Note: the PDK is modified. The flow below ran on IHP SG13G2 with a modified .lib file, in which the cells' delays, pin capacitances and power were randomly rescaled. The results are therefore not those of the original IHP SG13G2. The other PDK files (.lef, .gds, wire RC) are unchanged.

### config.mk
export PLATFORM = ihp-sg13g2
export DESIGN_NAME = sram_port_initiator
export DESIGN_NICKNAME = d
export VERILOG_FILES = /design/src/rtl/memcompose_pkg.sv /design/src/rtl/rsp_fifo.sv /design/src/rtl/rsp_fifo_chk.sv /design/src/rtl/sram_port_initiator.sv
export SDC_FILE = /design/constraint.sdc
export NUM_CORES = 1
export LEC_CHECK = 0
export BUFFER_PORTS_ARGS = -buffer_cell sg13g2_buf_2
export CORE_MARGIN = 24
export CORE_UTILIZATION = 25
export CTS_BUF_LIST = sg13g2_buf_8
export CTS_CLUSTER_SIZE = 8
export DETAILED_ROUTE_END_ITERATION = 10
export GPL_TIMING_DRIVEN = 0
export HOLD_SLACK_MARGIN = 0.1
export LIB_FILES = /design/modified/sg13g2_stdcell_typ_1p20V_25C.lib
export PLACE_DENSITY = 0.5
export SLEW_MARGIN = 10
export SYNTH_ARGS = -nofsm -noshare
export SYNTH_HDL_FRONTEND = slang
export SYNTH_SLANG_ARGS = --single-unit
### constraint.sdc
create_clock -name clk -period 0.9 [get_ports clk]
set_clock_uncertainty 0.1 [all_clocks]
set_input_delay 0.18 -clock clk [delete_from_list [all_inputs] [get_ports clk]]
set_output_delay 0.18 -clock clk [all_outputs]
set_load 0.03 [all_outputs]
### src/rtl/memcompose_pkg.sv
// Shared definitions for the SRAM port initiator slice.
//   MEM_CSB_IDLE / MEM_WEB_IDLE : macro control levels when no access is issued
//   clog2                       : ceiling log2 for sizing counters and pointers
package memcompose_pkg;

  localparam logic MEM_CSB_IDLE = 1'b1;
  localparam logic MEM_WEB_IDLE = 1'b1;

  // Ceiling log2; clog2(1) = 0, clog2(4) = 2, clog2(5) = 3.
  function automatic int clog2(input int value);
    int result;
    int v;
    result = 32'sd0;
    v      = value - 32'sd1;
    while (v > 32'sd0) begin
      result = result + 32'sd1;
      v      = v >>> 1;
    end
    return result;
  endfunction

endpackage

### src/rtl/rsp_fifo.sv
// Synchronous FIFO holding captured read data until the consumer takes it.
//   clk, rst_n : clock and synchronous active-low reset (empties the FIFO)
//   push, din  : write one entry
//   pop        : drop the head entry
//   dout       : head entry (stable until popped)
//   empty, full: occupancy status
module rsp_fifo
  import memcompose_pkg::*;
#(
  parameter int DEPTH = 4,
  parameter int WIDTH = 16
) (
  input  logic             clk,
  input  logic             rst_n,
  input  logic             push,
  input  logic             pop,
  input  logic [WIDTH-1:0] din,
  output logic [WIDTH-1:0] dout,
  output logic             empty,
  output logic             full
);

  localparam int PTR_W = (DEPTH > 1) ? clog2(DEPTH) : 1;
  localparam int CNT_W = clog2(DEPTH + 1);
  localparam logic [PTR_W-1:0] LAST_PTR = PTR_W'(DEPTH - 1);

  logic [WIDTH-1:0] mem_r [DEPTH];
  logic [PTR_W-1:0] wr_ptr_r;
  logic [PTR_W-1:0] rd_ptr_r;
  logic [CNT_W-1:0] count_r;
  logic             do_push_s;
  logic             do_pop_s;

  // Pointers wrap explicitly so non power-of-two depths work.
  function automatic logic [PTR_W-1:0] next_ptr(input logic [PTR_W-1:0] p);
    return (p == LAST_PTR) ? {PTR_W{1'b0}} : (p + PTR_W'(1));
  endfunction

  assign empty     = (count_r == {CNT_W{1'b0}});
  assign full      = (count_r == CNT_W'(DEPTH));
  assign do_pop_s  = pop & ~empty;
  // When full, a same-cycle pop frees the slot being written.
  assign do_push_s = push & (~full | do_pop_s);
  assign dout      = mem_r[rd_ptr_r];

  // Storage array; data contents need no reset.
  always_ff @(posedge clk) begin
    if (do_push_s) begin
      mem_r[wr_ptr_r] <= din;
    end
  end

  // Pointer and occupancy bookkeeping.
  always_ff @(posedge clk) begin
    if (!rst_n) begin
      wr_ptr_r <= {PTR_W{1'b0}};
      rd_ptr_r <= {PTR_W{1'b0}};
      count_r  <= {CNT_W{1'b0}};
    end else begin
      if (do_push_s) begin
        wr_ptr_r <= next_ptr(wr_ptr_r);
      end
      if (do_pop_s) begin
        rd_ptr_r <= next_ptr(rd_ptr_r);
      end
      case ({do_push_s, do_pop_s})
        2'b10:   count_r <= count_r + CNT_W'(1);
        2'b01:   count_r <= count_r - CNT_W'(1);
        default: count_r <= count_r;
      endcase
    end
  end

endmodule

### src/rtl/rsp_fifo_chk.sv
// Protocol checker for the response FIFO.
//   clk, rst_n : clock and synchronous active-low reset
//   push, pop  : FIFO write / read strobes as seen by the FIFO
//   empty, full: FIFO status
module rsp_fifo_chk (
  input logic clk,
  input logic rst_n,
  input logic push,
  input logic pop,
  input logic empty,
  input logic full
);

  // A capture must always find a free slot (credit scheme guarantees it).
  a_no_overflow: assert property (@(posedge clk) disable iff (!rst_n)
    !(push && full && !pop));

  // The consumer side only pops while data is presented.
  a_no_underflow: assert property (@(posedge clk) disable iff (!rst_n)
    !(pop && empty));

endmodule

### src/rtl/sram_port_initiator.sv
// Request-side initiator for a single-port (1RW) synchronous SRAM macro.
//   clk, rst_n             : clock, synchronous active-low reset
//   req_valid/req_ready    : request handshake; req_we selects write
//   req_addr, req_wdata    : request address and write data
//   rsp_valid/rsp_ready    : in-order read response handshake, data rsp_rdata
//   mem_csb/web/addr/din   : macro inputs (active-low select and write enable)
//   mem_dout               : macro read data, valid RD_LAT cycles after sampling
//   busy                   : a read is in flight or buffered
module sram_port_initiator
  import memcompose_pkg::*;
#(
  parameter int ADDR_W    = 10,
  parameter int DATA_W    = 16,
  parameter int RD_LAT    = 1,
  parameter int RSP_DEPTH = 4
) (
  input  logic              clk,
  input  logic              rst_n,
  input  logic              req_valid,
  output logic              req_ready,
  input  logic              req_we,
  input  logic [ADDR_W-1:0] req_addr,
  input  logic [DATA_W-1:0] req_wdata,
  output logic              rsp_valid,
  input  logic              rsp_ready,
  output logic [DATA_W-1:0] rsp_rdata,
  output logic              mem_csb,
  output logic              mem_web,
  output logic [ADDR_W-1:0] mem_addr,
  output logic [DATA_W-1:0] mem_din,
  input  logic [DATA_W-1:0] mem_dout,
  output logic              busy
);

  localparam int CNT_W = clog2(RSP_DEPTH + 1);

  logic [CNT_W-1:0]  cnt_r;          // reads in flight + FIFO occupancy
  logic [RD_LAT-1:0] rd_pipe_r;      // bit k set: read issued k+1 cycles ago
  logic [ADDR_W-1:0] addr_shadow_r;
  logic [DATA_W-1:0] din_shadow_r;
  logic              fire_s;
  logic              read_fire_s;
  logic              rsp_pop_s;
  logic              capture_s;
  logic              fifo_empty_s;
  logic              fifo_full_s;

  // Every accepted read owns a FIFO slot up front, so capture never overflows.
  assign req_ready   = (cnt_r < CNT_W'(RSP_DEPTH));
  assign fire_s      = req_valid & req_ready;
  assign read_fire_s = fire_s & ~req_we;
  assign rsp_valid   = ~fifo_empty_s;
  assign rsp_pop_s   = rsp_valid & rsp_ready;
  assign capture_s   = rd_pipe_r[RD_LAT-1];
  assign busy        = (cnt_r != {CNT_W{1'b0}});

  // Macro port drive: live request when firing, otherwise hold last values.
  always_comb begin
    mem_csb  = MEM_CSB_IDLE;
    mem_web  = MEM_WEB_IDLE;
    mem_addr = addr_shadow_r;
    mem_din  = din_shadow_r;
    if (fire_s) begin
      mem_csb  = 1'b0;
      mem_web  = ~req_we;
      mem_addr = req_addr;
      mem_din  = req_wdata;
    end else begin
      mem_csb  = MEM_CSB_IDLE;
      mem_web  = MEM_WEB_IDLE;
      mem_addr = addr_shadow_r;
      mem_din  = din_shadow_r;
    end
  end

  // Shadow of the last issued address/data keeps macro inputs quiet when idle.
  always_ff @(posedge clk) begin
    if (!rst_n) begin
      addr_shadow_r <= {ADDR_W{1'b0}};
      din_shadow_r  <= {DATA_W{1'b0}};
    end else if (fire_s) begin
      addr_shadow_r <= req_addr;
      din_shadow_r  <= req_wdata;
    end else begin
      addr_shadow_r <= addr_shadow_r;
      din_shadow_r  <= din_shadow_r;
    end
  end

  // Read latency tracker; clearing it on reset discards in-flight reads.
  always_ff @(posedge clk) begin
    if (!rst_n) begin
      rd_pipe_r <= {RD_LAT{1'b0}};
    end else begin
      rd_pipe_r[0] <= read_fire_s;
      for (int i = 1; i < RD_LAT; i++) begin
        rd_pipe_r[i] <= rd_pipe_r[i-1];
      end
    end
  end

  // Credit counter: a read takes a credit, a response pop returns it.
  always_ff @(posedge clk) begin
    if (!rst_n) begin
      cnt_r <= {CNT_W{1'b0}};
    end else begin
      case ({read_fire_s, rsp_pop_s})
        2'b10:   cnt_r <= cnt_r + CNT_W'(1);
        2'b01:   cnt_r <= cnt_r - CNT_W'(1);
        default: cnt_r <= cnt_r;
      endcase
    end
  end

  rsp_fifo #(
    .DEPTH (RSP_DEPTH),
    .WIDTH (DATA_W)
  ) u_rsp_fifo (
    .clk   (clk),
    .rst_n (rst_n),
    .push  (capture_s),
    .pop   (rsp_pop_s),
    .din   (mem_dout),
    .dout  (rsp_rdata),
    .empty (fifo_empty_s),
    .full  (fifo_full_s)
  );

  rsp_fifo_chk u_rsp_fifo_chk (
    .clk   (clk),
    .rst_n (rst_n),
    .push  (capture_s),
    .pop   (rsp_pop_s),
    .empty (fifo_empty_s),
    .full  (fifo_full_s)
  );

endmodule

### ihp-sg13g2_excerpts/config.mk
# From ihp-sg13g2/config.mk (excerpt)
# The design's config.mk overrides what is set with ?=.
export DONT_USE_CELLS += \
sg13g2_lgcp_1 \
sg13g2_sighold \
sg13g2_slgcp_1 \
sg13g2_dfrbp_2
export IO_PLACER_V ?= Metal2
export IO_PLACER_H ?= Metal3
export CORE_MARGIN ?= 17.5
export PLACE_DENSITY ?= 0.65
export MIN_ROUTING_LAYER    ?= Metal2
export MAX_ROUTING_LAYER    ?= Metal5
### ihp-sg13g2_excerpts/tech.lef
# From ihp-sg13g2/lef/sg13g2_tech.lef (excerpt)
LAYER Metal1
  TYPE ROUTING ;
  DIRECTION HORIZONTAL ;
  PITCH 0.42 ;
  WIDTH 0.16 ;
END Metal1
LAYER Metal2
  TYPE ROUTING ;
  DIRECTION VERTICAL ;
  PITCH 0.48 ;
  WIDTH 0.20 ;
END Metal2
LAYER Metal3
  TYPE ROUTING ;
  DIRECTION HORIZONTAL ;
  PITCH 0.42 ;
  WIDTH 0.20 ;
END Metal3
LAYER Metal4
  TYPE ROUTING ;
  DIRECTION VERTICAL ;
  PITCH 0.48 ;
  WIDTH 0.20 ;
END Metal4
LAYER Metal5
  TYPE ROUTING ;
  DIRECTION HORIZONTAL ;
  PITCH 0.42 ;
  WIDTH 0.20 ;
END Metal5
# From ihp-sg13g2/lef/sg13g2_stdcell.lef (excerpt)
SITE CoreSite
  CLASS CORE ;
  SIZE 0.48 BY 3.78 ;
END CoreSite
### ihp-sg13g2_excerpts/setRC.tcl
# From ihp-sg13g2/setRC.tcl (excerpt)
# kohm/um and pF/um, for estimates until the routed wires are extracted.
set_layer_rc -layer Metal2 -resistance 2.53519E-03 -capacitance 1.69121E-04
set_layer_rc -layer Metal3 -resistance 1.54329E-03 -capacitance 1.82832E-04
set_layer_rc -layer Metal4 -resistance 6.31424E-04 -capacitance 1.66454E-04
set_layer_rc -layer Metal5 -resistance 6.84051E-04 -capacitance 8.57431E-05
set_wire_rc -signal -resistance 2.07259E-03 -capacitance 1.73072E-04
set_wire_rc -clock -resistance 2.48603E-03 -capacitance 1.44812E-04
### ihp-sg13g2_excerpts/modified/cells.lib
/* modified .lib: these are not the original PDK's values */
/* An excerpt, not the whole library; the values are the modified ones that the flow read. It holds,
   for a selection of cell families, the type with the most total area after synthesis of the first
   run. Some cells of the worst setup path after layout of the first run are included. Delay tables
   are given for some arcs of that path, cut to the rows and columns near its slews and loads. Of an
   arc's conditions, only those that set its delay on the path are kept. Further tables are
   examples, with their first few index points only. Other cells, attributes and tables are omitted.
   */
/* /design/modified/sg13g2_stdcell_typ_1p20V_25C.lib (modified) */
library (sg13g2_stdcell_typ_1p20V_25C) {
  delay_model : table_lookup;
  capacitive_load_unit (1,pf);
  leakage_power_unit : "1pW";
  time_unit : "1ns";
  voltage_unit : "1V";
  input_threshold_pct_fall : 50;
  input_threshold_pct_rise : 50;
  nom_voltage : 1.2;
  output_threshold_pct_fall : 50;
  output_threshold_pct_rise : 50;
  slew_lower_threshold_pct_fall : 20;
  slew_lower_threshold_pct_rise : 20;
  slew_upper_threshold_pct_fall : 80;
  slew_upper_threshold_pct_rise : 80;
  power_lut_template (POWER_7x7ds1) {
    variable_1 : input_transition_time;
    variable_2 : total_output_net_capacitance;
  }
  lu_table_template (TIMING_DELAY_7x7ds1) {
    variable_1 : input_net_transition;
    variable_2 : total_output_net_capacitance;
  }
  power_lut_template (passive_POWER_7x1ds1) {
    variable_1 : input_transition_time;
  }
  cell (sg13g2_a21oi_1) {
    area : 9.072;
    cell_leakage_power : 60.6728;
    pin (Y) {
      direction : "output";
      function : "!((A1*A2)+B1)";
      timing () {
        related_pin : "A1";
        timing_sense : negative_unate;
        timing_type : combinational;
        cell_rise (TIMING_DELAY_7x7ds1) {
          index_1 ("0.0186, 0.0966, 0.174");
          index_2 ("0.001, 0.0234");
          values ( \
            "0.0300225, 0.11437", \
            "0.0464946, 0.135144", \
            "0.0555114, 0.152609" \
          );
        }
      }
    }
    pin (A1) {
      direction : "input";
      capacitance : 0.00295364;
    }
    pin (A2) {
      direction : "input";
      capacitance : 0.0029885;
    }
    pin (B1) {
      direction : "input";
      capacitance : 0.00282072;
    }
  }
  cell (sg13g2_and2_1) {
    area : 9.072;
    cell_leakage_power : 63.3006;
    pin (X) {
      direction : "output";
      function : "(A*B)";
      timing () {
        related_pin : "A";
        timing_sense : positive_unate;
        timing_type : combinational;
        cell_rise (TIMING_DELAY_7x7ds1) {
          index_1 ("0.0186, 0.0966");
          index_2 ("0.001, 0.0234");
          values ( \
            "0.0603307, 0.122925", \
            "0.0896234, 0.153103" \
          );
        }
      }
      internal_power () {
        related_pin : "B";
        rise_power (POWER_7x7ds1) {
          index_1 ("0.0186, 0.0966, 0.174");
          index_2 ("0.001, 0.0234, 0.039");
          values ( \
            "0.0120783, 0.0127004, 0.0127041", \
            "0.0116973, 0.0122542, 0.0124031", \
            "0.0116279, 0.0120921, 0.0121458" \
          );
        }
      }
    }
    pin (A) {
      direction : "input";
      capacitance : 0.00256799;
    }
    pin (B) {
      direction : "input";
      capacitance : 0.00256148;
    }
  }
  cell (sg13g2_buf_8) {
    area : 23.5872;
    cell_leakage_power : 339.418;
    pin (X) {
      direction : "output";
      function : "A";
      timing () {
        related_pin : "A";
        timing_sense : positive_unate;
        timing_type : combinational;
        cell_rise (TIMING_DELAY_7x7ds1) {
          index_1 ("0.0186, 0.0966");
          index_2 ("0.001, 0.1872");
          values ( \
            "0.049166, 0.113266", \
            "0.0824371, 0.147572" \
          );
        }
        cell_fall (TIMING_DELAY_7x7ds1) {
          index_1 ("0.0186, 0.0966, 0.174");
          index_2 ("0.001, 0.1872, 0.312");
          values ( \
            "0.0554759, 0.113154, 0.144586", \
            "0.0881742, 0.146917, 0.178402", \
            "0.109945, 0.170592, 0.202089" \
          );
        }
      }
    }
    pin (A) {
      direction : "input";
      capacitance : 0.00805183;
    }
  }
  cell (sg13g2_dfrbpq_1) {
    area : 48.9888;
    cell_leakage_power : 433.939;
    pin (Q) {
      direction : "output";
      function : "IQ";
      timing () {
        related_pin : "CLK";
        timing_sense : non_unate;
        timing_type : rising_edge;
        cell_rise (TIMING_DELAY_7x7ds1) {
          index_1 ("0.0186, 0.0966, 0.174");
          index_2 ("0.001, 0.0234");
          values ( \
            "0.148496, 0.210478", \
            "0.184189, 0.246717", \
            "0.208574, 0.270987" \
          );
        }
      }
    }
    pin (CLK) {
      direction : "input";
      capacitance : 0.00243732;
      internal_power () {
        rise_power (passive_POWER_7x1ds1) {
          index_1 ("0.0186, 0.0966");
          values ( \
            "0.0203261, 0.0196153" \
          );
        }
      }
    }
    pin (D) {
      direction : "input";
      capacitance : 0.00124927;
    }
    pin (RESET_B) {
      direction : "input";
      capacitance : 0.00447626;
    }
    ff (IQ,IQN) {
      clear : "RESET_B'";
      clocked_on : "CLK";
      next_state : "D";
    }
  }
  cell (sg13g2_inv_1) {
    area : 5.4432;
    cell_leakage_power : 38.432;
    pin (Y) {
      direction : "output";
      function : "!(A)";
      timing () {
        related_pin : "A";
        timing_sense : negative_unate;
        timing_type : combinational;
        cell_rise (TIMING_DELAY_7x7ds1) {
          index_1 ("0.0186, 0.0966, 0.174");
          index_2 ("0.001, 0.0234");
          values ( \
            "0.0125445, 0.0517871", \
            "0.0242984, 0.0777012", \
            "0.0301702, 0.0982283" \
          );
        }
      }
    }
    pin (A) {
      direction : "input";
      capacitance : 0.00355564;
    }
  }
  cell (sg13g2_mux2_1) {
    area : 18.144;
    cell_leakage_power : 197.071;
    pin (X) {
      direction : "output";
      function : "(!S*A0)+(S*A1)";
      internal_power () {
        related_pin : "S";
        rise_power (POWER_7x7ds1) {
          index_1 ("0.0186, 0.0966, 0.174");
          index_2 ("0.001, 0.0234");
          values ( \
            "0.0160659, 0.0167395", \
            "0.0159042, 0.0165437", \
            "0.015849, 0.0163632" \
          );
        }
      }
    }
    pin (A0) {
      direction : "input";
      capacitance : 0.0025303;
    }
    pin (A1) {
      direction : "input";
      capacitance : 0.002625;
    }
    pin (S) {
      direction : "input";
      capacitance : 0.00459578;
    }
  }
  cell (sg13g2_mux4_1) {
    area : 38.1024;
    pin (X) {
      direction : "output";
      function : "(A0*(!S0*!S1))+(A1*(S0*!S1))+(A2*(!S0*S1))+(A3*(S0*S1))";
      timing () {
        related_pin : "S0";
        timing_sense : negative_unate;
        timing_type : combinational;
        when : "(A2 * !A3 * S1)";
        cell_fall (TIMING_DELAY_7x7ds1) {
          index_1 ("0.0186, 0.0966, 0.174");
          index_2 ("0.001, 0.0234, 0.039");
          values ( \
            "0.111056, 0.157194, 0.180123", \
            "0.133624, 0.179682, 0.202672", \
            "0.14802, 0.194028, 0.216769" \
          );
        }
      }
    }
    pin (A0) {
      direction : "input";
      capacitance : 0.00253198;
    }
    pin (A1) {
      direction : "input";
      capacitance : 0.00251136;
    }
    pin (A2) {
      direction : "input";
      capacitance : 0.00253076;
    }
    pin (A3) {
      direction : "input";
      capacitance : 0.00258696;
    }
    pin (S0) {
      direction : "input";
      capacitance : 0.00750639;
    }
    pin (S1) {
      direction : "input";
      capacitance : 0.00456643;
    }
  }
  cell (sg13g2_nand3_1) {
    area : 9.072;
    cell_leakage_power : 61.0294;
    pin (Y) {
      direction : "output";
      function : "!(A*B*C)";
      timing () {
        related_pin : "A";
        timing_sense : negative_unate;
        timing_type : combinational;
        cell_rise (TIMING_DELAY_7x7ds1) {
          index_1 ("0.0186, 0.0966, 0.174");
          index_2 ("0.001, 0.0234, 0.039");
          values ( \
            "0.0161397, 0.0563139, 0.0835544", \
            "0.0310553, 0.0833918, 0.111508", \
            "0.0384568, 0.104909, 0.136266" \
          );
        }
      }
    }
    pin (A) {
      direction : "input";
      capacitance : 0.00339813;
    }
    pin (B) {
      direction : "input";
      capacitance : 0.0035512;
    }
    pin (C) {
      direction : "input";
      capacitance : 0.00351542;
    }
  }
  cell (sg13g2_nor2_1) {
    area : 7.2576;
    cell_leakage_power : 53.9003;
    pin (Y) {
      direction : "output";
      function : "!(A+B)";
      timing () {
        related_pin : "A";
        timing_sense : negative_unate;
        timing_type : combinational;
        cell_rise (TIMING_DELAY_7x7ds1) {
          index_1 ("0.0186, 0.0966");
          index_2 ("0.001, 0.0234");
          values ( \
            "0.0218129, 0.0899168", \
            "0.0341175, 0.106101" \
          );
        }
      }
    }
    pin (A) {
      direction : "input";
      capacitance : 0.00273661;
    }
    pin (B) {
      direction : "input";
      capacitance : 0.00262715;
    }
  }
  cell (sg13g2_o21ai_1) {
    area : 9.072;
    cell_leakage_power : 56.988;
    pin (Y) {
      direction : "output";
      function : "!((A1+A2)*B1)";
      timing () {
        related_pin : "A1";
        timing_sense : negative_unate;
        timing_type : combinational;
        cell_rise (TIMING_DELAY_7x7ds1) {
          index_1 ("0.0186, 0.0966");
          index_2 ("0.001, 0.0234, 0.039");
          values ( \
            "0.043447, 0.145358, 0.21514", \
            "0.0619764, 0.166421, 0.236387" \
          );
        }
      }
    }
    pin (A1) {
      direction : "input";
      capacitance : 0.0028321;
    }
    pin (A2) {
      direction : "input";
      capacitance : 0.0028061;
    }
    pin (B1) {
      direction : "input";
      capacitance : 0.00269609;
    }
  }
  cell (sg13g2_or3_2) {
    area : 14.5152;
    cell_leakage_power : 93.7118;
    pin (X) {
      direction : "output";
      function : "(A+B+C)";
      timing () {
        related_pin : "A";
        timing_sense : positive_unate;
        timing_type : combinational;
        cell_rise (TIMING_DELAY_7x7ds1) {
          index_1 ("0.0186, 0.0966, 0.174");
          index_2 ("0.001, 0.0468, 0.078");
          values ( \
            "0.0573409, 0.114057, 0.147881", \
            "0.0910487, 0.148309, 0.182035", \
            "0.115199, 0.174021, 0.207649" \
          );
        }
      }
    }
    pin (A) {
      direction : "input";
      capacitance : 0.00253398;
    }
    pin (B) {
      direction : "input";
      capacitance : 0.00247111;
    }
    pin (C) {
      direction : "input";
      capacitance : 0.00234878;
    }
  }
  cell (sg13g2_tiehi) {
    area : 7.2576;
    cell_leakage_power : 24.9684;
    pin (L_HI) {
      direction : "output";
      function : "1";
    }
  }
  cell (sg13g2_xor2_1) {
    area : 14.5152;
    cell_leakage_power : 77.6231;
    pin (X) {
      direction : "output";
      function : "(A^B)";
      timing () {
        related_pin : "A";
        timing_sense : non_unate;
        timing_type : combinational;
        cell_rise (TIMING_DELAY_7x7ds1) {
          index_1 ("0.0186, 0.0966");
          index_2 ("0.001, 0.0234, 0.039");
          values ( \
            "0.0317121, 0.10296, 0.151758", \
            "0.0471634, 0.120834, 0.169791" \
          );
        }
      }
    }
    pin (A) {
      direction : "input";
      capacitance : 0.00499838;
    }
    pin (B) {
      direction : "input";
      capacitance : 0.00446798;
    }
  }
}
# results with the modified .lib
Cells and area after synthesis of the first run, for the excerpt's cell types
{"cell_type": "dfrbpq_1", "n": 103, "total_area_um2": 5045.8}
{"cell_type": "mux2_1", "n": 84, "total_area_um2": 1524.1}
{"cell_type": "mux4_1", "n": 16, "total_area_um2": 609.6}
{"cell_type": "and2_1", "n": 29, "total_area_um2": 263.1}
{"cell_type": "buf_8", "n": 4, "total_area_um2": 94.3}
{"cell_type": "nor2_1", "n": 9, "total_area_um2": 65.3}
{"cell_type": "a21oi_1", "n": 5, "total_area_um2": 45.4}
{"cell_type": "inv_1", "n": 7, "total_area_um2": 38.1}
{"cell_type": "nand3_1", "n": 4, "total_area_um2": 36.3}
{"cell_type": "o21ai_1", "n": 4, "total_area_um2": 36.3}
{"cell_type": "xor2_1", "n": 2, "total_area_um2": 29.0}
{"cell_type": "or3_2", "n": 1, "total_area_um2": 14.5}
{"cell_type": "tiehi", "n": 1, "total_area_um2": 7.3}
{"cell_type": "types not in the excerpt (21)", "n": 49, "total_area_um2": 691.3}
{"cell_type": "all cells", "n": 318, "total_area_um2": 8500.5}

Worst setup path after layout of the first run, arc by arc
With extracted wires. A load is pins plus wire; the timer also models wire resistance, so a delay can differ from the table's value at that load.
{"block": "layout_launch", "path_kind": "reg2out", "launch_clock_arrival_ns": 0.1946}
{"cell_type": "dfrbpq_1", "arc": "CLK to Q", "edges": "rise to rise", "input_wire_delay_ns": 0.0000, "input_transition_ns": 0.0265, "load_cap_pF": 0.0085, "cell_delay_ns": 0.1728}
{"cell_type": "buf_8", "arc": "A to X", "edges": "rise to rise", "input_wire_delay_ns": 0.0000, "input_transition_ns": 0.0421, "load_cap_pF": 0.0259, "cell_delay_ns": 0.0677}
{"cell_type": "buf_1", "arc": "A to X", "edges": "rise to rise", "input_wire_delay_ns": 0.0002, "input_transition_ns": 0.0236, "load_cap_pF": 0.0092, "cell_delay_ns": 0.0668}
{"cell_type": "buf_8", "arc": "A to X", "edges": "rise to rise", "input_wire_delay_ns": 0.0001, "input_transition_ns": 0.0406, "load_cap_pF": 0.0226, "cell_delay_ns": 0.0660}
{"cell_type": "mux4_1", "arc": "S0 to X", "edges": "rise to fall", "input_wire_delay_ns": 0.0002, "input_transition_ns": 0.0222, "load_cap_pF": 0.0172, "cell_delay_ns": 0.1451}
{"cell_type": "buf_8", "arc": "A to X", "edges": "fall to fall", "input_wire_delay_ns": 0.0005, "input_transition_ns": 0.0476, "load_cap_pF": 0.0336, "cell_delay_ns": 0.0775}
{"block": "layout_path_end", "arrival_time_ns": 0.7921, "required_time_ns": 0.6200, "slack_ns": -0.1721}

# results with the modified .lib
==> run_results.csv, run 1 <==
group,metric,value,unit
status,status,"finished, violations left",
status,violations,"max-fanout violations, negative setup slack",
die,die_height,232.4,um
yosys,synth_area_leader_cell,"dfrbpq_1",
setup_path,critPathArrivalTime,0.79,ns
finish,fillers,2049,
yosys,synth_compound_area_share,1.473,%
grt,antenna_found_initial,0,
pwr,powerDensity,1439,mW/mm^2
die,fp.coreArea,0.03344,mm^2
setup_path,max_stage_delay,0.17,ns
setup_path,reg2reg_to,"u_rsp_fifo.mem_r[2][5]",
setup_path,rr_startpoint,"u_rsp_fifo.count_r[2]",
grt,first_global_vias,3586,
timing,period_share,119.1,%
yosys,syn_area,0.008500,mm^2
timing,drv_slew,0,
setup_path,cp_top_family,"buffers and inverters",
place,placement.io_buffers,93,
finish,syn_to_final_growth,47.28,%
setup_path,reg2regPathDepth,7,
yosys,yosys_warnings,1,
clocking,cts_tree,"built",
grt,grt_use_total,4.396,%
clocking,numClockSinks,103,
clocking,clkTransAtPathRegs,0.03,ns
clocking,clock_latency,0.20,ns
place,dpl_cell_area,0.01018,mm^2
finish,fin_nets,661,
drt,drc,0,
job,cap_violations,0,
pwr,peakVddDrop,0.01277,V
drt,detail_route.iter0.violations,94,
yosys,synthFlopType,"dfrbpq_1",
place,dp_hpwl,13.00,mm
finish,antennaDiodeCount,0,
timing,slew_headroom,93.66,%
grt,grt_max_degree,17,
clocking,cts_made_buffers,17,
min_path,whs_endpoint,"din_shadow_r[12]",
drt,vias,3114,
yosys,yosys.area_share.simple,6.958,%
clocking,htree_levels,4,
setup_path,cpMostUsedCell,"buf_8",
timing,whs,0.08908,ns
min_path,hold_depth,3,
setup_path,endpoint_kind,"primary output",
yosys,synth_comb_area_leader,"multiplexers",
yosys,synth.area.top_cells,"dfrbpq_1 59%, mux2_1 18%, mux4_1 7.2%",
pwr,p_leak,646.7,nW
grt,grt.overflow.total,0,
yosys,ys_ff_latch,103,
clocking,cts_buffer_depth,2,
timing,drv_fanout,1,
drt,routed_wl,17.63,mm
setup_path,cp_data_required_time,0.62,ns
die,dieArea,0.05401,mm^2
timing,setup_viol,43,
clocking,cts-root-buf,"buf_8",
timing,setup_tns,-6.623,ns
drt,first_pass_iters,4,
setup_path,critical_path_buf_inv_count,4,
pwr,p_total,18.01,mW
die,num_tap_cells,0,
grt,grt_pass1_wl,26.05,mm
timing,layout_setup_ws,-0.1721,ns
setup_path,crit_path_top_delay_cell,"dfrbpq_1",
yosys,muxShareOfSynthArea,28.15,%
yosys,synth_top_area_share,59.36,%
setup_path,path_cells,"buf_8 > buf_1 > buf_8 > mux4_1 > buf_8",
yosys,synthCells,318,
drt,wl_per_cell,28.39,um
yosys,ys_seq_area_share,59.36,%
timing,hold_viol,0,
die,core.rowCount,48,
finish,drive_above_1_share,28.82,%
setup_path,start_kind,"flop",
finish,design_area,0.01252,mm^2
die,die_x,232.4,um
drt,vias_per_cell,5.014,
yosys,ys_types,34,
die,io_pins,94,
finish,fin_util,37.43,%
place,place.gp.congestion,0.5590,
setup_path,worstSetupPathType,"reg2out",
drt,ant_nets,0,
yosys,synthXorXnorAreaFrac,0.5123,%
min_path,min_from,"req_wdata[12]",
timing,rsz0062_at_grt,"true",
setup_path,crit_path_max_fanout,3,
min_path,hold_path.class,"in2reg",
timing,clock.fmax,932.7,MHz
die,start_util,25.42,%
timing,period_minus_slack,1.072,ns
timing,worstMarginPinSlew,0.1589,ns
yosys,synth.avg_cell_area,26.73,um^2
setup_path,regToRegSetupSlack,0,ns
## routing by layer
layer / global-route usage, % / routed length [um] / vias to the layer above
Metal4: 0 / 88 / 2
Metal2: 9.810 / 9011 / 1361
Metal3: 7.933 / 8524 / 18
Metal5: 0 / 2 / -
Metal1: - / - / 1733
## logic make-up (layout without fill, tap and decap cells)
| kind of cell | Yosys count | in the layout |
|---|---|---|
| AO/OA/AOI/OAI | 12 | 12 |
| XOR/XNOR | 3 | 3 |
| AND/OR/NAND/NOR | 62 | 62 |
| flip-flops | 103 | 103 |
| other | 1 | 103 |
| multiplexers | 113 | 113 |
| buffers and inverters | 24 | 225 |
## where the power goes
group | switching (mW) | internal, mW | total, mW
sequential | 0.155 | 12.6 | 12.8
clock | 1.08 | 1.55 | 2.63
combinational | 0.852 | 1.77 | 2.62
total | 2.09 | 15.9 | 18.0
## placed cells by master (no fill, tap or decap), types with 2 or more instances in the layout
cell type	Yosys	layout
a21oi_1	5	5
and2_1	29	29
and3_1	2	2
buf_1	5	36
buf_16	1	12
buf_2	4	50
buf_4	3	25
buf_8	4	60
dfrbpq_1	103	97
dfrbpq_2	0	6
dlygate4sd3_1	0	26
inv_1	7	15
mux2_1	84	84
mux2_2	13	13
mux4_1	16	16
nand2_2	0	2
nand3_1	4	4
nor2_1	9	8
nor2_2	1	2
nor2b_1	2	2
nor2b_2	2	2
nor3_1	2	2
nor3_2	2	2
o21ai_1	4	4
tiehi	1	103
xor2_1	2	2
## metrics by stage
| step | setup WS, ns | cells |
|---|---|---|
| 2_1_floorplan | 0.03083 | 420 |
| 3_3_place_gp | -0.1986 | 513 |
| 3_5_place_dp | -0.4072 | 526 |
| 4_1_cts | -0.2050 | 600 |
| 5_1_grt | -0.2329 | 621 |
| 6_report | -0.1721 | 621 |
## cell type report
class	count	area, um^2	area share [%]
flip-flops and latches	103	5057	40.39
multi-input cells	190	3164	25.28
clock buffers	17	401.0	3.203
repair buffers	175	2669	21.32
plain buffers	17	391.9	3.130
inverters	7	39.92	0.3188
clock inverters	9	48.99	0.3913
tie cells	103	747.5	5.971
## worst min-delay path: stages
cell	delay (ns)
buf_2	0.05
mux2_1	0.07
and2_1	0.06
## sequential cells by signal, summed over array words and instances (netlist names), named ones only
name and flops:
addr_shadow_r 10, u_rsp_fifo.rd_ptr_r 2, din_shadow_r 16, u_rsp_fifo.count_r 3, cnt_r 3, capture_s 1, u_rsp_fifo.mem_r 64, u_rsp_fifo.wr_ptr_r 2
## cells in the mapped netlist, types with 5 or more instances
cell and number:
inv_1 7, mux4_1 16, mux2_1 84, a21oi_1 5, mux2_2 13, buf_1 5, nor2_1 9, and2_1 29
dfrbpq_1 103
## worst max path at each step
stage,start,cells past startpoint,endpoint,slack (ns)
final,flop,5,rsp_rdata[0],-0.17
after global placement,flop,4,rsp_rdata[3],-0.20
after floorplan,flop,3,rsp_rdata[10],0.03
after CTS,flop,5,rsp_rdata[3],-0.21
after detailed placement,flop,5,rsp_rdata[3],-0.41
after global routing,cnt_r[2],5,mem_din[1],-0.23
## repair_timing
item	CTS	global route
hold buffers	23	3
endpoints found under the hold margin	90	14
gates resized for setup	111	34
setup endpoints to repair	111	110
setup buffers	25	20
pin swaps	4	5
gates cloned	0	0
Note: power is estimated with default switching activity, not from simulation.
==> inputs of run 2 (changes only) <==
Settings changed: RECOVER_POWER set to 100, SYNTH_HIERARCHICAL set to 1.
# results with the modified .lib
==> run_results.csv, run 2 <==
group,metric,value,unit
drt,vias,3125,
yosys,yosys_warnings,4,
die,die_x,233.6,um
grt,first_global_vias,3614,
drt,wl_per_cell,27.37,um
timing,period_minus_slack,1.099,ns
setup_path,start_kind,"flop",
yosys,syn_area,0.008613,mm^2
drt,first_pass_iters,4,
finish,largest_reg_flops,64,
clocking,htree_levels,4,
timing,drv_fanout,1,
grt,grt_max_degree,17,
pwr,peakVddDrop,0.02091,V
timing,rsz0062_at_grt,"true",
place,placement.io_buffers,92,
min_path,hold_path.class,"in2reg",
drt,detail_route.iter0.violations,93,
status,violations,"max-fanout violations, negative setup slack",
timing,worstMarginPinSlew,0.1488,ns
timing,hold_viol,0,
timing,drv_slew,0,
clocking,clkTransAtPathRegs,0.03,ns
grt,antenna_found_initial,0,
die,fp.coreArea,0.03362,mm^2
yosys,synthCells,327,
finish,fin_nets,661,
clocking,cts_made_buffers,17,
min_path,min_from,"req_addr[8]",
status,status,"finished, violations left",
clocking,cts_tree,"built",
pwr,powerDensity,1353,mW/mm^2
die,start_util,25.62,%
timing,layout_setup_ws,-0.1988,ns
setup_path,cp_data_required_time,0.62,ns
die,num_tap_cells,0,
place,dpl_cell_area,0.01036,mm^2
grt,grt_pass1_wl,26.14,mm
drt,routed_wl,17.16,mm
die,dieArea,0.05457,mm^2
clocking,numClockSinks,103,
drt,ant_nets,0,
finish,antennaDiodeCount,0,
drt,drc,0,
grt,grt.overflow.total,0,
setup_path,endpoint_kind,"primary output",
yosys,synth.avg_cell_area,26.34,um^2
grt,grt_use_total,4.352,%
timing,slew_headroom,94.07,%
timing,setup_viol,121,
clocking,clock_latency,0.19,ns
finish,largest-register,"u_rsp_fifo/mem_r",
clocking,cts_buffer_depth,2,
finish,fillers,2044,
die,io_pins,94,
setup_path,critPathArrivalTime,0.82,ns
finish,drive_above_1_share,30.62,%
finish,final_cell_mix,"103 x tiehi, 98 x dfrbpq_1, 79 x mux2_1",
job,cap_violations,0,
place,place.gp.congestion,0.5608,
clocking,ctsHoldBuffers,18,
finish,design_area,0.01285,mm^2
drt,vias_per_cell,4.984,
finish,syn_to_final_growth,49.15,%
place,dp_hpwl,12.54,mm
die,core.rowCount,48,
clocking,cts-root-buf,"buf_8",
die,die_height,233.6,um
setup_path,crit_path_max_fanout,8,
setup_path,worstSetupPathType,"reg2out",
setup_path,regToRegSetupSlack,-0.13,ns
finish,final_common_cell,"tiehi",
finish,reg_top3,"u_rsp_fifo/mem_r: 64 flops, din_shadow_r: 16 flops, addr_shadow_r: 10 flops",
place,post-place-ws,-0.6560,ns
setup_path,rr_startpoint,"u_rsp_fifo/count_r[1]",
pwr,p_leak,647.2,nW
timing,clock.fmax,910.1,MHz
setup_path,critPathLaunch,"cnt_r[2]",
timing,period_share,122.1,%
## run 2: cell count changes in the layout (fill, tap and decap cells not counted), sizes merged, moves of 3 or more
cell,delta
nor2,-7
inv,+5
nand3,-3
xnor2,+5
a22oi,+3
mux2,-5
dlygate4sd3,-8
nand2b,+4
and2,+10
a21oi,-3
## run 2: path summary, 6_finish.rpt
check	to	cells after the start
worst max-delay path	mem_din[6]	7
worst max register to register	u_rsp_fifo/mem_r[0][7]	10
worst min register to register	u_rsp_fifo/mem_r[0][14]	1
worst min-delay path	addr_shadow_r[8]	3
## run 2: layout make-up
class	count	area [um^2]	share of cell area [%]
plain buffers	17	391.9	3.051
clock buffers	17	401.0	3.121
clock inverters	15	81.65	0.6356
inverters	6	41.73	0.3249
multi-input cells	197	3226	25.11
flip-flops and latches	103	5055	39.35
tie cells	103	747.5	5.819
repair buffers	169	2901	22.58
## run 2: where the power goes
group | total (mW) | switching, mW | internal [mW]
Clock | 2.70 | 1.12 | 1.58
Combinational | 2.08 | 0.664 | 1.42
Sequential | 12.6 | 0.129 | 12.5
## run 2: stage by stage
step | util [%] | power (mW) | cells | hold slack, ns | setup TNS [ns]
floorplan | - | 13.83 | 428 | 0.1393 | -4.358
global placement | 30.49 | 14.26 | 520 | 0.1466 | -16.12
detailed placement | 30.81 | 14.30 | 535 | 0.1476 | -41.55
CTS | 37.11 | 17.39 | 619 | 0.06499 | -15.03
global route | 38.21 | 17.83 | 627 | 0.04654 | -20.03
finish | 38.21 | 17.38 | 627 | 0.08279 | -13.36
## run 2: what timing repair did
item / 4_1_cts / 5_1_grt
hold endpoints to repair: 88 / 18
setup endpoints to repair: 143 / 125
pin swaps: 8 / 11
setup buffers: 43 / 22
gates resized for setup: 138 / 46
## run 2: per-layer routing
metal | GRT usage, % | vias to the layer above | routed length (um)
Metal1 | - | 1741 | -
Metal2 | 9.479 | 1378 | 8422
Metal3 | 8.034 | 6 | 8721
Metal4 | 0 | 0 | 18
Metal5 | 0 | - | 0
## run 2: critical path: stages (launching register included)
cell and delay, ns:
dfrbpq_2 0.18, nor2b_2 0.03, buf_8 0.06, buf_16 0.06, buf_16 0.05, buf_16 0.06
mux2_1 0.10, buf_8 0.07
==> inputs of run 3 (changes only) <==
Settings changed: CTS_BUF_LIST sg13g2_buf_8 to sg13g2_buf_4 sg13g2_buf_8 sg13g2_buf_16, HOLD_SLACK_MARGIN 0.1 to unset, TNS_END_PERCENT set to 20.
# results with the modified .lib
==> run_results.csv, run 3 (synthesized netlist as in run 2, its figures left out) <==
group,metric,value,unit
clocking,numClockSinks,103,
drt,wl_per_cell,28.93,um
setup_path,path_cells,"nor2b_2 > buf_8 > buf_16 > buf_16 > buf_16 > mux2_1 > buf_8",
timing,clock.fmax,867.7,MHz
status,status,"finished, violations left",
drt,drc,0,
timing,worstMarginPinSlew,0.1709,ns
drt,detail_route.iter0.violations,107,
setup_path,critPathArrivalTime,0.87,ns
grt,grt_max_degree,17,
finish,reg_top3,"u_rsp_fifo/mem_r: 64 flops, din_shadow_r: 16 flops, addr_shadow_r: 10 flops",
finish,final_common_cell,"tiehi",
place,place.gp.congestion,0.5663,
min_path,hold_depth,3,
setup_path,reg2reg_to,"u_rsp_fifo/mem_r[1][1]",
place,dpl_cell_area,0.01030,mm^2
drt,wl_metal3,8.718,mm
setup_path,worstSetupPathDepth,7,
setup_path,critPathLaunch,"cnt_r[2]",
drt,ant_nets,0,
clocking,clock_latency,0.25,ns
timing,layout_setup_ws,-0.2525,ns
pwr,powerDensity,1490,mW/mm^2
drt,wl_metal4,41,um
setup_path,regToRegSetupSlack,-0.19,ns
setup_path,start_kind,"flop",
drt,first_pass_iters,4,
timing,drv_slew,0,
finish,design_area,0.01263,mm^2
grt,grt.overflow.total,0,
drt,routed_wl,17.42,mm
setup_path,crit_path_end,"mem_din[6]",
clocking,cts_tree,"built",
die,die_x,233.6,um
setup_path,cp_data_required_time,0.62,ns
setup_path,cp_top_family,"buffers and inverters",
grt,grt_pass1_wl,26.76,mm
grt,grt_use_total,4.443,%
pwr,peakVddDrop,0.01719,V
finish,antennaDiodeCount,0,
grt,antenna_found_initial,0,
place,post-place-ws,-0.7318,ns
setup_path,max_stage_delay,0.18,ns
setup_path,crit_path_top_delay_cell,"dfrbpq_2",
die,die_height,233.6,um
die,fp.coreArea,0.03362,mm^2
drt,vias,3070,
setup_path,worstSetupPathType,"reg2out",
clocking,cts_buffer_depth,2,
setup_path,rr_startpoint,"u_rsp_fifo/count_r[1]",
clocking,cts-root-buf,"buf_8",
setup_path,endpoint_kind,"primary output",
timing,hold_viol,0,
finish,final_cell_mix,"103 x tiehi, 98 x dfrbpq_1, 79 x mux2_1",
finish,largest-register,"u_rsp_fifo/mem_r",
setup_path,reg2regPathDepth,12,
clocking,clkTransAtPathRegs,0.03,ns
timing,period_minus_slack,1.153,ns
setup_path,cpMostUsedCell,"buf_16",
setup_path,crit_path_max_fanout,8,
finish,largest_reg_flops,64,
status,violations,"max-fanout violations, negative setup slack",
drt,vias_per_cell,5.100,
finish,drive_above_1_share,29.40,%
setup_path,critical_path_buf_inv_count,5,
die,num_tap_cells,0,
timing,setup_viol,119,
clocking,cts_made_buffers,17,
clocking,htree_levels,4,
timing,drv_fanout,1,
job,cap_violations,0,
pwr,p_leak,651.6,nW
finish,syn_to_final_growth,46.64,%
die,io_pins,94,
min_path,hold_path.class,"in2reg",
die,dieArea,0.05457,mm^2
timing,slew_headroom,93.18,%
place,placement.io_buffers,92,
grt,first_global_vias,3639,
place,dp_hpwl,12.86,mm
die,start_util,25.62,%
timing,rsz0062_at_grt,"true",
die,core.rowCount,48,
timing,period_share,128.1,%
finish,fin_nets,642,
drt,wl_metal2,8.656,mm
## run 3: routing by layer
layer   global-route usage (%)  up-vias  share of wire (%)
Metal4                       0        0               0.24
Metal5                       0        -                  0
Metal3                   8.009       10                 50
Metal2                   9.927     1359                 50
Metal1                       -     1701                  -
## run 3: worst min-delay path by stage
stage	end	startpoint	slack [ns]
finish	capture_s	req_we	0.03
global route	din_shadow_r[0]	req_wdata[0]	0.02
CTS	capture_s	req_we	0.01
detailed placement	u_rsp_fifo/mem_r[1][1]	u_rsp_fifo/mem_r[1][1]	0.15
global placement	u_rsp_fifo/mem_r[0][14]	u_rsp_fifo/mem_r[0][14]	0.15
floorplan	u_rsp_fifo/mem_r[1][3]	u_rsp_fifo/mem_r[1][3]	0.14
## run 3: final cells by class
class | count | area, um^2
clock buffers | 17 | 749.3
plain buffers | 17 | 382.8
repair buffers | 150 | 2399
tie cells | 103 | 747.5
inverters | 6 | 38.10
multi-input cells | 197 | 3210
flip-flops and latches | 103 | 5055
clock inverters | 9 | 48.99
fillers | 2042 | 20990
## run 3: timing repair
action / 4_1_cts / 5_1_grt
pin swaps: 10 / 4
gates resized for setup: 121 / 21
hold buffers: 17 / 0
endpoints found under the hold margin: 65 / 0
endpoints found under the setup margin: 140 / 125
setup buffers: 34 / 4
gates cloned: 0 / 0
## run 3: through the flow
stage | TNS, ns | util (%) | hold slack (ns) | total power, mW | instances
4_1_cts | -19.64 | 37.18 | 0.01392 | 18.88 | 609
6_report | -18.28 | 37.57 | 0.02689 | 18.82 | 602
3_5_place_dp | -48.67 | 30.64 | 0.1486 | 14.30 | 535
5_1_grt | -24.40 | 37.57 | 0.01955 | 19.23 | 602
3_3_place_gp | -17.46 | 30.32 | 0.1465 | 14.27 | 520
2_1_floorplan | -5.508 | - | 0.1393 | 13.82 | 428
## run 3: tightest hold or removal path, cell delays in order
cell and delay [ns]:
buf_2 0.07, nor2_1 0.03, and2_1 0.06
## run 3: where the power goes
group          internal (mW)  total (mW)  switching, mW
logic                   1.30        1.95          0.651
registers               12.5        12.6          0.140
clock network           2.93        4.25           1.32
